==> src/rtl/uart_rx_word64.sv <==
// 8N1 UART receiver that assembles eight consecutive bytes (first byte in [7:0])
// into a 64-bit word, with a one-cycle completion pulse and a framing-error pulse.
module uart_rx_word64 #(
    parameter int CLK_F        = 50_000_000,
    parameter int UART_BPS     = 115200,
    parameter int CLK_GOAL     = CLK_F / UART_BPS,
    parameter int TIMEOUT_BITS = 20
) (
    input  logic        clk,
    input  logic        rst_n,
    input  logic        uart_rxd,
    output logic [63:0] data_64,
    output logic        data_out_done,
    output logic        frame_err
);

    localparam int CNT_W    = $clog2(CLK_GOAL);
    localparam int TO_LIMIT = TIMEOUT_BITS * CLK_GOAL;
    localparam int TO_W     = $clog2(TO_LIMIT + 1);

    localparam logic [CNT_W-1:0] HALF_LAST = CNT_W'(CLK_GOAL / 2 - 1);
    localparam logic [CNT_W-1:0] BIT_LAST  = CNT_W'(CLK_GOAL - 1);
    localparam logic [TO_W-1:0]  TO_LAST   = TO_W'(TO_LIMIT - 1);

    typedef enum logic [2:0] {
        IDLE,
        START,
        DATA,
        STOP,
        WAIT_HIGH
    } state_t;

    state_t           state;
    logic             rx_meta;
    logic             rx_s;
    logic             rx_prev;
    logic             rx_fall;
    logic [CNT_W-1:0] baud_cnt;
    logic [2:0]       bit_cnt;
    logic [2:0]       byte_idx;
    logic [7:0]       shift_reg;
    logic [55:0]      word_buf;
    logic [TO_W-1:0]  to_cnt;

    assign rx_fall = rx_prev & ~rx_s;

    // Two-flop synchroniser plus one delayed copy for edge detection; idle line is high.
    always_ff @(posedge clk or negedge rst_n) begin
        if (!rst_n) begin
            rx_meta <= 1'b1;
            rx_s    <= 1'b1;
            rx_prev <= 1'b1;
        end else begin
            rx_meta <= uart_rxd;
            rx_s    <= rx_meta;
            rx_prev <= rx_s;
        end
    end

    always_ff @(posedge clk or negedge rst_n) begin
        if (!rst_n) begin
            state         <= IDLE;
            baud_cnt      <= '0;
            bit_cnt       <= '0;
            byte_idx      <= '0;
            shift_reg     <= '0;
            word_buf      <= '0;
            to_cnt        <= '0;
            data_64       <= '0;
            data_out_done <= 1'b0;
            frame_err     <= 1'b0;
        end else begin
            data_out_done <= 1'b0;
            frame_err     <= 1'b0;

            case (state)
                IDLE: begin
                    baud_cnt <= '0;
                    if (rx_fall) begin
                        to_cnt <= '0;
                        state  <= START;
                    end else if (byte_idx == 3'd0) begin
                        to_cnt <= '0;
                    end else if (to_cnt == TO_LAST) begin
                        // Line idle too long: abandon the partial word without an error.
                        to_cnt   <= '0;
                        byte_idx <= 3'd0;
                    end else begin
                        to_cnt <= to_cnt + 1'b1;
                    end
                end

                START: begin
                    if (baud_cnt == HALF_LAST) begin
                        baud_cnt <= '0;
                        bit_cnt  <= 3'd0;
                        state    <= rx_s ? IDLE : DATA;
                    end else begin
                        baud_cnt <= baud_cnt + 1'b1;
                    end
                end

                DATA: begin
                    if (baud_cnt == BIT_LAST) begin
                        baud_cnt           <= '0;
                        shift_reg[bit_cnt] <= rx_s;
                        bit_cnt            <= bit_cnt + 1'b1;
                        if (bit_cnt == 3'd7) begin
                            state <= STOP;
                        end
                    end else begin
                        baud_cnt <= baud_cnt + 1'b1;
                    end
                end

                STOP: begin
                    if (baud_cnt == BIT_LAST) begin
                        baud_cnt <= '0;
                        if (rx_s) begin
                            // Returning at mid stop bit leaves half a bit to catch the next start edge.
                            state <= IDLE;
                            if (byte_idx == 3'd7) begin
                                data_64       <= {shift_reg, word_buf};
                                data_out_done <= 1'b1;
                                byte_idx      <= 3'd0;
                            end else begin
                                for (int i = 0; i < 7; i++) begin
                                    if (byte_idx == 3'(i)) begin
                                        word_buf[i*8 +: 8] <= shift_reg;
                                    end
                                end
                                byte_idx <= byte_idx + 1'b1;
                            end
                        end else begin
                            frame_err <= 1'b1;
                            byte_idx  <= 3'd0;
                            state     <= WAIT_HIGH;
                        end
                    end else begin
                        baud_cnt <= baud_cnt + 1'b1;
                    end
                end

                WAIT_HIGH: begin
                    baud_cnt <= '0;
                    if (rx_s) begin
                        state <= IDLE;
                    end
                end

                default: begin
                    baud_cnt <= '0;
                    state    <= IDLE;
                end
            endcase
        end
    end

endmodule

==> config.mk <==
export PLATFORM = asap7
export DESIGN_NAME = uart_rx_word64
export DESIGN_NICKNAME = d
export VERILOG_FILES = /design/src/rtl/uart_rx_word64.sv
export SDC_FILE = /design/constraint.sdc
export NUM_CORES = 1
export LEC_CHECK = 0
export ABC_AREA = 1
export BUFFER_PORTS_ARGS = -buffer_cell BUFx4_ASAP7_75t_R
export CORE_MARGIN = 0.75
export CORE_UTILIZATION = 45
export CORNER = BC
export CTS_CLUSTER_DIAMETER = 10
export DETAILED_ROUTE_END_ITERATION = 7
export PLACE_DENSITY = 0.7
export SYNTH_ARGS = -nofsm -noshare
export SYNTH_HDL_FRONTEND = slang
export SYNTH_SLANG_ARGS = --single-unit
==> constraint.sdc <==
# times in ps, capacitances in fF
create_clock -name clk -period 680 [get_ports clk]
set_input_delay 136 -clock clk [delete_from_list [all_inputs] [get_ports clk]]
set_output_delay 136 -clock clk [all_outputs]
set_load 5 [all_outputs]
==> results of run 1 <==
-- metrics by stage --
step	hold WS, ps	worst slack, ps	cell area [um2]
finish	31.1	305	154
global route	33.3	303	154
CTS	31.6	314	154
detailed placement	31.5	318	148
global placement	31.0	328	148
floorplan	30.8	455	142
-- layout by cell type (no fill, tap or decap), types with 3 or more instances in the layout --
cell           n
BUFx8          3
NOR3x2         3
AND2x2        19
INVx2          5
XOR2x2         3
INVx3          5
NOR2x2         5
NAND2x1      172
AND4x1         4
BUFx4         69
BUFx10        16
TIEHIx1      165
NAND3x1       69
AOI21x1       14
NAND2x2        8
AO21x1        14
OAI21x1      130
NOR3x1        14
AOI211x1       3
AND3x1        21
BUFx12         3
DFFASRHQNx1  165
NOR2x1        55
INVx1        176
-- path summary, 6_finish.rpt --
kind / start / endpoint / slack [ps] / depth (start not counted)
max: baud_cnt[8] / data_64[13] / 305 / 7
min: rx_meta / rx_s / 31 / 1
max reg2reg: baud_cnt[8] / data_64[13] / 305 / 7
min reg2reg: rx_meta / rx_s / 31 / 1
max in group asynchronous: rst_n / baud_cnt[1] / 485 / 2
min in group asynchronous: rst_n / word_buf[13] / 85 / 1
-- logic make-up (layout without fill, tap and decap cells) --
group                  after synthesis  in the layout
buffers and inverters              223            285
AND/OR/NAND/NOR                    375            375
other                                1            165
AO/OA/AOI/OAI                      161            161
flip-flops                         165            165
XOR/XNOR                             3              3
-- metal layers --
metal / up-vias / part of all wire / GRT usage
M7: - / 0 / 0
M6: 0 / 0 / 0
M5: 0 / 0.022 / 0.0190
M4: 54 / 0.067 / 0.0197
M3: 350 / 0.52 / 0.174
M2: 4623 / 0.39 / 0.191
M1: 3114 / - / -
-- final cells by class --
type,count,area [um2],area share
clock buffers,25,4.74,0.0308
clock inverters,6,0.467,0.00304
inverters,182,8.06,0.0525
multi-input cells,539,59.6,0.388
flip-flops and latches,165,62.5,0.407
well taps,126,3.67,0.0239
tie cells,165,7.22,0.0470
repair buffers,72,7.41,0.0482
-- where the power goes --
part	internal [W]	total, W	switching (W)	leakage (nW)
sequential	0.000215	0.000226	0.0000111	16.5
combinational	0.0000305	0.000124	0.0000932	50.0
clock	0.000196	0.000335	0.000138	4.76
==> qor.yml, run 1 <==
postRouteAntennaNets: 0
cts_tree: "built"
setup-violations-final: 0
synthDominantCellAreaShare: 0.464
rsz0062_at_grt: "no"
pin_count: 69
clock_sinks: 165
worst_clock_skew_ps: 5.05
cp_top_family: "simple AND/OR/NAND/NOR gates"
p_leak_nw: 71.2
synthTopCellsByArea: "DFFASRHQNx1 46%, OAI21x1 11%, NAND2x1 11%"
fmax_ghz: 2.67
synth_ff_type: "DFFASRHQNx1"
place.gp.congestion: 0.517
slowest_stage: "DFFASRHQNx1"
peakVddDrop_uv: 1970
synth-seq-area-share: 0.464
m3_length_um: 1160
vias: 8141
top_regs: "data_64: 64 flops, word_buf: 56 flops, to_cnt: 14 flops"
coreArea_um2: 294
synthXorXnorAreaFrac: 0.00357
cts_setup_buffers: 0
fp.dieH_um: 18.8
insertion_delay_ps: 64
hold_path.class: "register to register"
clk_pin_slew_ps: 14
synth-compound-area-share: 0.138
clockBufferDepth: 2
wire_per_inst_um: 1.75
grt-ovfl-total: 0
relSlewSlack: 0.323
synth_comb_area_leader: "simple AND/OR/NAND/NOR gates"
max_stage_delay_ps: 85
cts_resized: 0
yosysUniqueCellTypes: 29
grt_pass1_vias: 7532
hold_viol: 0
synthToLayoutAreaGrowth_pct: 14.1
drt_iter0_drc: 157
die-area_um2: 353
die_x_um: 18.8
num_rows: 63
initial_core_util: 0.458
yosys_warnings: 1
dr.pass1.iters: 3
setup_tns_ps: 0
slew_violations: 0
m2Wirelength_um: 879
arrival_ps: 421
wl_m4_um: 150
dp_cells: 1249
viasPerCell: 6.36
cts_root_buf: "BUFx4"
power_w: 0.000685
layout_min_cycle_time_ps: 375
crit_buf_inv: 1
synth_fa_ha_area_frac: 0
power_density_mw_per_mm2: 4450
totalWireLength_um: 2240
regMostFlops: "data_64"
yosysMostFrequentCell: "INVx1"
ys_seq_elements: 165
status: "finished clean"
maxCapViolations: 0
cp_max_fo: 50
worstPathRequired_ps: 727
critPathKind: "register to register"
cts-buffers-inserted: 17
ys_top_cells_by_count: "176 x INVx1, 172 x NAND2x1, 165 x DFFASRHQNx1"
cp_cell_sequence: "NOR2x1 -> NAND3x1 -> NOR2x2 -> NAND2x2 -> BUFx6f -> NAND2x1 -> OAI21x1"
drive_gt1_frac: 0.130
drc: 0
synthArstFlopShare: 1.00
syn_area_per_cell_um2: 0.145
fin_nets: 1145
syn-cell-area_um2: 135
grt_start_max_net_pins: 59
grt_pass1_wl_um: 3710
cts.htree.levels: 4
fillers: 1521
final_core_util: 0.523
postCtsHoldBufs: 0
cp-start-kind: "register"
fin_crit_sh: 0.551
insertedDiodeCount: 0
synth-simple-area-share: 0.301
end_kind: "register"
synth_area_leader_cell: "DFFASRHQNx1"
grt_usage: 0.0825
syn_inst: 928
largest_reg_flops: 64
fin_cells: 1280
dp_hpwl_um: 1570
portBuffers: 68
tightest_slew_ps: 217
No activity file was read; power rests on OpenSTA's default activity.
==> inputs of run 2 (changes only) <==
--- a/config.mk
+++ b/config.mk
@@ -12,7 +12,7 @@
 export CORNER = BC
 export CTS_CLUSTER_DIAMETER = 10
 export DETAILED_ROUTE_END_ITERATION = 7
-export PLACE_DENSITY = 0.7
+export PLACE_DENSITY = 0.73
 export SYNTH_ARGS = -nofsm -noshare
 export SYNTH_HDL_FRONTEND = slang
 export SYNTH_SLANG_ARGS = --single-unit
==> constraint.sdc (replaced) <==
# times in ps, capacitances in fF
create_clock -name clk -period 310 [get_ports clk]
set_input_delay 62 -clock clk [delete_from_list [all_inputs] [get_ports clk]]
set_output_delay 62 -clock clk [all_outputs]
set_load 5 [all_outputs]
==> qor.yml, run 2 (synthesized netlist as in run 1, its figures left out) <==
status: "finished clean"
design_area_um2: 155  # +0.84%
reg2reg_depth: 10  # +3
grt-ovfl-total: 0  # unchanged
fin_nets: 1158  # +1.1%
fin_cells: 1294  # +1.1%
cts_root_buf: "BUFx4"
regMostFlops: "data_64"
power_w: 0.00147  # +120%
hold_viol: 0  # unchanged
busiest_layer: "M2"
totalWireLength_um: 2200  # -1.6%
p_comb_frac: 0.190  # +0.009
synthToLayoutAreaGrowth_pct: 15.0
place.gp.congestion: 0.538  # +4.1%
path_common_cell: "NOR2x2"
pwr-share-seq: 0.336  # +0.006
grt_start_max_net_pins: 52  # -12%
viasPerCell: 6.21  # -2.3%
slowest_stage: "DFFASRHQNx1"
crit_buf_inv: 3  # +2
die_x_um: 18.8  # unchanged
top_regs: "data_64: 64 flops, word_buf: 56 flops, to_cnt: 14 flops"
coreArea_um2: 294  # unchanged
placed_cell_area_um2: 150  # +0.86%
peakVddDrop_uv: 4090  # +110%
grtUsagem4: 0.0181  # -0.00158
worstPathRequired_ps: 358  # -369 ps
insertion_delay_ps: 65  # about the same
cp_top_family: "simple AND/OR/NAND/NOR gates"
max_stage_delay_ps: 61  # -24 ps
largest_reg_flops: 64  # unchanged
cts_tree: "built"
ff2ff_setup_slack_ps: 42  # -263 ps
cp-start-kind: "register"
grt_pass1_wl_um: 3630  # -2.1%
pin_count: 69  # unchanged
power_density_mw_per_mm2: 9500  # +110%
drc: 0  # unchanged
path_depth: 10  # +3
dr.pass1.iters: 4  # +1
cts-buffers-inserted: 17  # unchanged
arrival_ps: 315  # -106 ps
clockBufferDepth: 2  # unchanged
critPathKind: "register to register"
clock_sinks: 165  # unchanged
insertedDiodeCount: 0  # unchanged
cp_max_fo: 28  # -44%
slew_violations: 0  # unchanged
final_core_util: 0.527  # +0.00442
die-area_um2: 353  # unchanged
fp.dieH_um: 18.8  # unchanged
p_sw_frac: 0.373  # +0.0184
relSlewSlack: 0.520  # +0.196
postRouteAntennaNets: 0  # unchanged
cts.htree.levels: 4  # unchanged
internal_power_w: 0.000923  # +110%
vias: 8041  # -1.2%
clk_pin_slew_ps: 17  # +3 ps
rsz0062_at_grt: "no"
initial_core_util: 0.458  # unchanged
m3_usage: 0.161  # -0.0127
p_leak_nw: 72.8  # +2.2%
hold_path.class: "input pin to async pin"
fillers: 1472  # -3.2%
fin_crit_sh: 0.863  # +0.312
maxCapViolations: 0  # unchanged
dp_hpwl_um: 1600  # +2.1%
tightest_slew_ps: 154  # -62.8 ps
setup_tns_ps: 0  # unchanged
setup-violations-final: 0  # unchanged
clockPowerShare: 0.474  # -0.015
end_kind: "register"
drt_iter0_drc: 172  # +9.6%
power_switching_w: 0.000549  # +130%
grt_pass1_vias: 7284  # -3.3%
layout_common_cells: "176 x INVx1, 172 x NAND2x1, 165 x DFFASRHQNx1, 165 x TIEHIx1, 130 x OAI21x1"
wire_per_inst_um: 1.70  # -2.7%
portBuffers: 68  # unchanged
cp_cell_sequence: "INVx2 -> NOR2x2 -> NAND2x1 -> NOR2x2 -> INVx2 -> NOR2x2 -> NAND2x2 -> BUFx6f -> NAND2x1 -> OAI21x1"
dp_cells: 1261  # +0.96%
fmax_ghz: 3.74  # +40%
layout_commonest_cell: "INVx1"
num_rows: 63  # unchanged
drive_gt1_frac: 0.140  # +0.0104
grt_usage: 0.0802  # -0.00226
layout_min_cycle_time_ps: 268  # -107 ps
worst_clock_skew_ps: 5.32  # +0.266 ps
m2_usage: 0.196  # +0.00563
run 2: through the flow:
step	hold slack, ps	worst slack, ps
2_1_floorplan	30.8	84.9
3_3_place_gp	31.3	54.8
3_5_place_dp	31.1	50.1
4_1_cts	11.6	46.7
5_1_grt	8.12	35.7
6_report	8.17	42.4
run 2: layout make-up:
class                   count  area (um2)  area share
flip-flops and latches    165        62.5       0.404
multi-input cells         539        59.6       0.384
repair buffers             85        8.76      0.0565
inverters                 182        8.06      0.0520
tie cells                 165        7.22      0.0466
clock buffers              23        4.11      0.0265
well taps                 126        3.67      0.0237
clock inverters             9        1.04     0.00668
run 2: path summary, 6_finish.rpt:
| check | end | startpoint |
|---|---|---|
| min | data_64[61] | rst_n |
| max | data_64[31] | state[2] |
| min in group clk | rx_meta | uart_rxd |
| max in group asynchronous | word_buf[29] | rst_n |
| min reg2reg | rx_s | rx_meta |
| max reg2reg | data_64[31] | state[2] |
run 2: metal layers:
layer / wire, um / part of all wire
M7: 0 / 0
M2: 876 / 0.40
M5: 42 / 0.019
M6: 0 / 0
M3: 1130 / 0.51
M4: 159 / 0.072
run 2: worst reg2reg max path, stage delays in order, from the launching register on:
cell         delay (ps)
DFFASRHQNx1          61
INVx2                19
NOR2x2               13
NAND2x1              15
NOR2x2               17
INVx2                20
NOR2x2               13
NAND2x2              28
BUFx6f               33
NAND2x1              23
OAI21x1               7
run 2: power groups by stage:
stage	Combinational (W)	Sequential, W	Clock (W)
CTS	0.000279	0.000495	0.000706
detailed placement	0.000278	0.000507	0
floorplan	0.000249	0.000500	0
global route	0.000295	0.000496	0.000733
finish	0.000279	0.000495	0.000698
global placement	0.000277	0.000506	0
run 2: repair_timing:
action	in CTS	in global routing
hold buffers	1	0
hold endpoints to repair	1	0
setup buffers	0	0
gates resized for setup	0	0
==> inputs of run 3 (changes only) <==
--- a/config.mk
+++ b/config.mk
@@ -5,7 +5,6 @@
 export SDC_FILE = /design/constraint.sdc
 export NUM_CORES = 1
 export LEC_CHECK = 0
-export ABC_AREA = 1
 export BUFFER_PORTS_ARGS = -buffer_cell BUFx4_ASAP7_75t_R
 export CORE_MARGIN = 0.75
 export CORE_UTILIZATION = 45
@@ -13,6 +12,7 @@
 export CTS_CLUSTER_DIAMETER = 10
 export DETAILED_ROUTE_END_ITERATION = 7
 export PLACE_DENSITY = 0.73
+export SKIP_CTS_REPAIR_TIMING = 1
 export SYNTH_ARGS = -nofsm -noshare
 export SYNTH_HDL_FRONTEND = slang
 export SYNTH_SLANG_ARGS = --single-unit
==> qor.yml, run 3 <==
status: "finished clean"
top_regs: "data_64: 64 flops, word_buf: 56 flops, to_cnt: 14 flops"
layout_common_cells: "165 x DFFASRHQNx1, 165 x TIEHIx1, 87 x INVx1, 84 x NAND2x1, 78 x AND2x2"
wire_per_inst_um: 1.77  # +4.0%
min_to: "rx_meta"
critPathKind: "register to register"
portBuffers: 68  # unchanged
dp_hpwl_um: 1330  # -17%
reg2reg_depth: 5  # -5
ys_top_cells_by_count: "165 x DFFASRHQNx1, 87 x INVx1, 84 x NAND2x1"
regMostFlops: "data_64"
synthArstFlopShare: 1.00  # unchanged
num_rows: 58  # -7.9%
syn-cell-area_um2: 114  # -16%
worstPathRequired_ps: 359  # about the same
syn_inst: 717  # -23%
grt_start_max_net_pins: 70  # +35%
dp_cells: 1037  # -18%
end_kind: "register"
hold_viol: 0  # unchanged
holdWs_ps: 13.7  # +5.52 ps
slew_violations: 0  # unchanged
design_area_um2: 134  # -13%
layout_min_cycle_time_ps: 263  # -4.86 ps
cp_max_fo: 68  # +140%
coreArea_um2: 249  # -15%
whs_path_depth: 2
place.gp.congestion: 0.566  # +5.2%
totalWireLength_um: 1900  # -14%
cts_tree: "built"
rsz0062_at_grt: "no"
placed_cell_area_um2: 128  # -15%
drive_gt1_frac: 0.310  # +0.170
setup-violations-final: 0  # unchanged
synthDominantCellAreaShare: 0.550  # +0.0857
grt_usage: 0.0793  # -0.000886
synth-seq-area-share: 0.550  # +0.0857
cts_root_buf: "BUFx4"
fin_crit_sh: 0.847  # -0.0157
synth_area_leader_cell: "DFFASRHQNx1"
fin_nets: 944  # -18%
vias: 6912  # -14%
cts.htree.levels: 4  # unchanged
cp_cell_sequence: "INVx1 -> AND5x1 -> AND5x2 -> BUFx6f -> OA21x2"
postRouteAntennaNets: 0  # unchanged
grt-ovfl-total: 0  # unchanged
relSlewSlack: 0.398  # -0.122
insertedDiodeCount: 0  # unchanged
cts-buffers-inserted: 17  # unchanged
yosysUniqueCellTypes: 36  # +24%
fin_cells: 1070  # -17%
peakVddDrop_uv: 4010  # -2.0%
clock_sinks: 165  # unchanged
power_density_mw_per_mm2: 10700  # +12%
setup_tns_ps: 0  # unchanged
initial_core_util: 0.457  # -0.000920
die-area_um2: 303  # -14%
worst_clock_skew_ps: 4.07  # -1.25 ps
startpoint: "baud_cnt[0]"
cp-start-kind: "register"
drt_iter0_drc: 146  # -15%
dr.pass1.iters: 3  # -1
synth_ff_type: "DFFASRHQNx1"
synthToLayoutAreaGrowth_pct: 18.2
fp.dieH_um: 17.4  # -7.5%
viasPerCell: 6.46  # +4.0%
arrival_ps: 312  # -3 ps
die_x_um: 17.4  # -7.5%
grt_pass1_vias: 6211  # -15%
fmax_ghz: 3.81  # +1.8%
ff2ff_setup_slack_ps: 47  # +5 ps
yosys_warnings: 1  # unchanged
timing.rr.end: "data_64[33]"
maxCapViolations: 0  # unchanged
pin_count: 69  # unchanged
insertion_delay_ps: 63  # -2 ps
clockBufferDepth: 2  # unchanged
syn_area_per_cell_um2: 0.159  # +9.3%
largest_reg_flops: 64  # unchanged
p_leak_nw: 69.3  # -4.7%
slowest_stage: "DFFASRHQNx1"
worstHoldStart: "uart_rxd"
tightest_slew_ps: 193  # +39.0 ps
r2r-start: "baud_cnt[0]"
hold_path.class: "input pin to register"
grt_pass1_wl_um: 3100  # -15%
drc: 0  # unchanged
synthTopCellsByArea: "DFFASRHQNx1 55%, NAND2x1 6.5%, OA21x2 6.5%"
yosysMostFrequentCell: "DFFASRHQNx1"
ys_seq_elements: 165  # unchanged
max_stage_delay_ps: 59  # -2 ps
clk_pin_slew_ps: 14  # -3 ps
==> run 3: changes by cell type in the layout (fill, tap and decap cells not counted), moves of 14 or more <==
cell and change:
OA21x2 +72, AND2x2 +59, INVx1 -89, OR3x1 +17, NOR3x1 -14, NAND3x1 -68
NAND2x1 -88, OAI21x1 -120, AOI21x1 +42, NOR2x1 -46
==> run 3: layout make-up <==
cell class / count / area (um2)
Clock buffer: 18 / 3.44
Clock inverter: 14 / 3.24
Timing Repair Buffer: 80 / 8.15
Inverter: 90 / 3.99
Tie cell: 165 / 7.22
Sequential cell: 165 / 62.5
Fill cell: 1228 / 114
Multi-Input combinational cell: 422 / 42.5
Tap cell: 116 / 3.38
==> run 3: cell families (layout without fill, tap and decap cells) <==
family                 count (synthesis)  after routing  synth area share
XOR/XNOR                               9              9            0.0128
AO/OA/AOI/OAI                        152            152             0.147
other                                  1            165          0.000385
flip-flops                           165            165             0.550
AND/OR/NAND/NOR                      261            261             0.214
buffers and inverters                129            202            0.0760
==> run 3: how the worst max path moves through the flow <==
stage / slack (ps) / cells past startpoint / endpoint
2_1_floorplan: 99 / 6 / to_cnt[8]
4_1_cts: 54 / 5 / data_64[12]
3_5_place_dp: 56 / 5 / data_64[12]
5_1_grt: 43 / 5 / data_64[12]
6_report: 47 / 5 / data_64[33]
3_3_place_gp: 59 / 5 / data_64[10]
==> run 3: power breakdown <==
group	switching, W	internal [W]	total (W)
Combinational	0.0000962	0.0000792	0.000175
Sequential	0.0000467	0.000502	0.000549
Clock	0.000362	0.000349	0.000711
==> run 3: metal layers <==
metal | GRT usage | share of wire | routed length (um) | vias up
M7 | 0 | 0 | 0 | -
M5 | 0.0189 | 0.023 | 43 | 0
M2 | 0.191 | 0.39 | 746 | 3947
M4 | 0.0225 | 0.069 | 130 | 56
M6 | 0 | 0 | 0 | 0
M3 | 0.158 | 0.51 | 976 | 298
M1 | - | - | - | 2611
==> run 3: critical path, delay by kind of cell, from the launching register on <==
family | cells | cell delay, ps
buf+inv | 2 | 47
simple gates | 2 | 92
compound gates | 1 | 28
flops | 1 | 59
==> run 3: stage by stage <==
step,utilization,setup WS [ps],total power [W]
floorplan,-,98.8,0.000706
global placement,0.514,58.7,0.000732
detailed placement,0.514,56.4,0.000734
CTS,0.540,54.4,0.00144
global route,0.541,42.6,0.00148
finish,0.541,47.3,0.00144
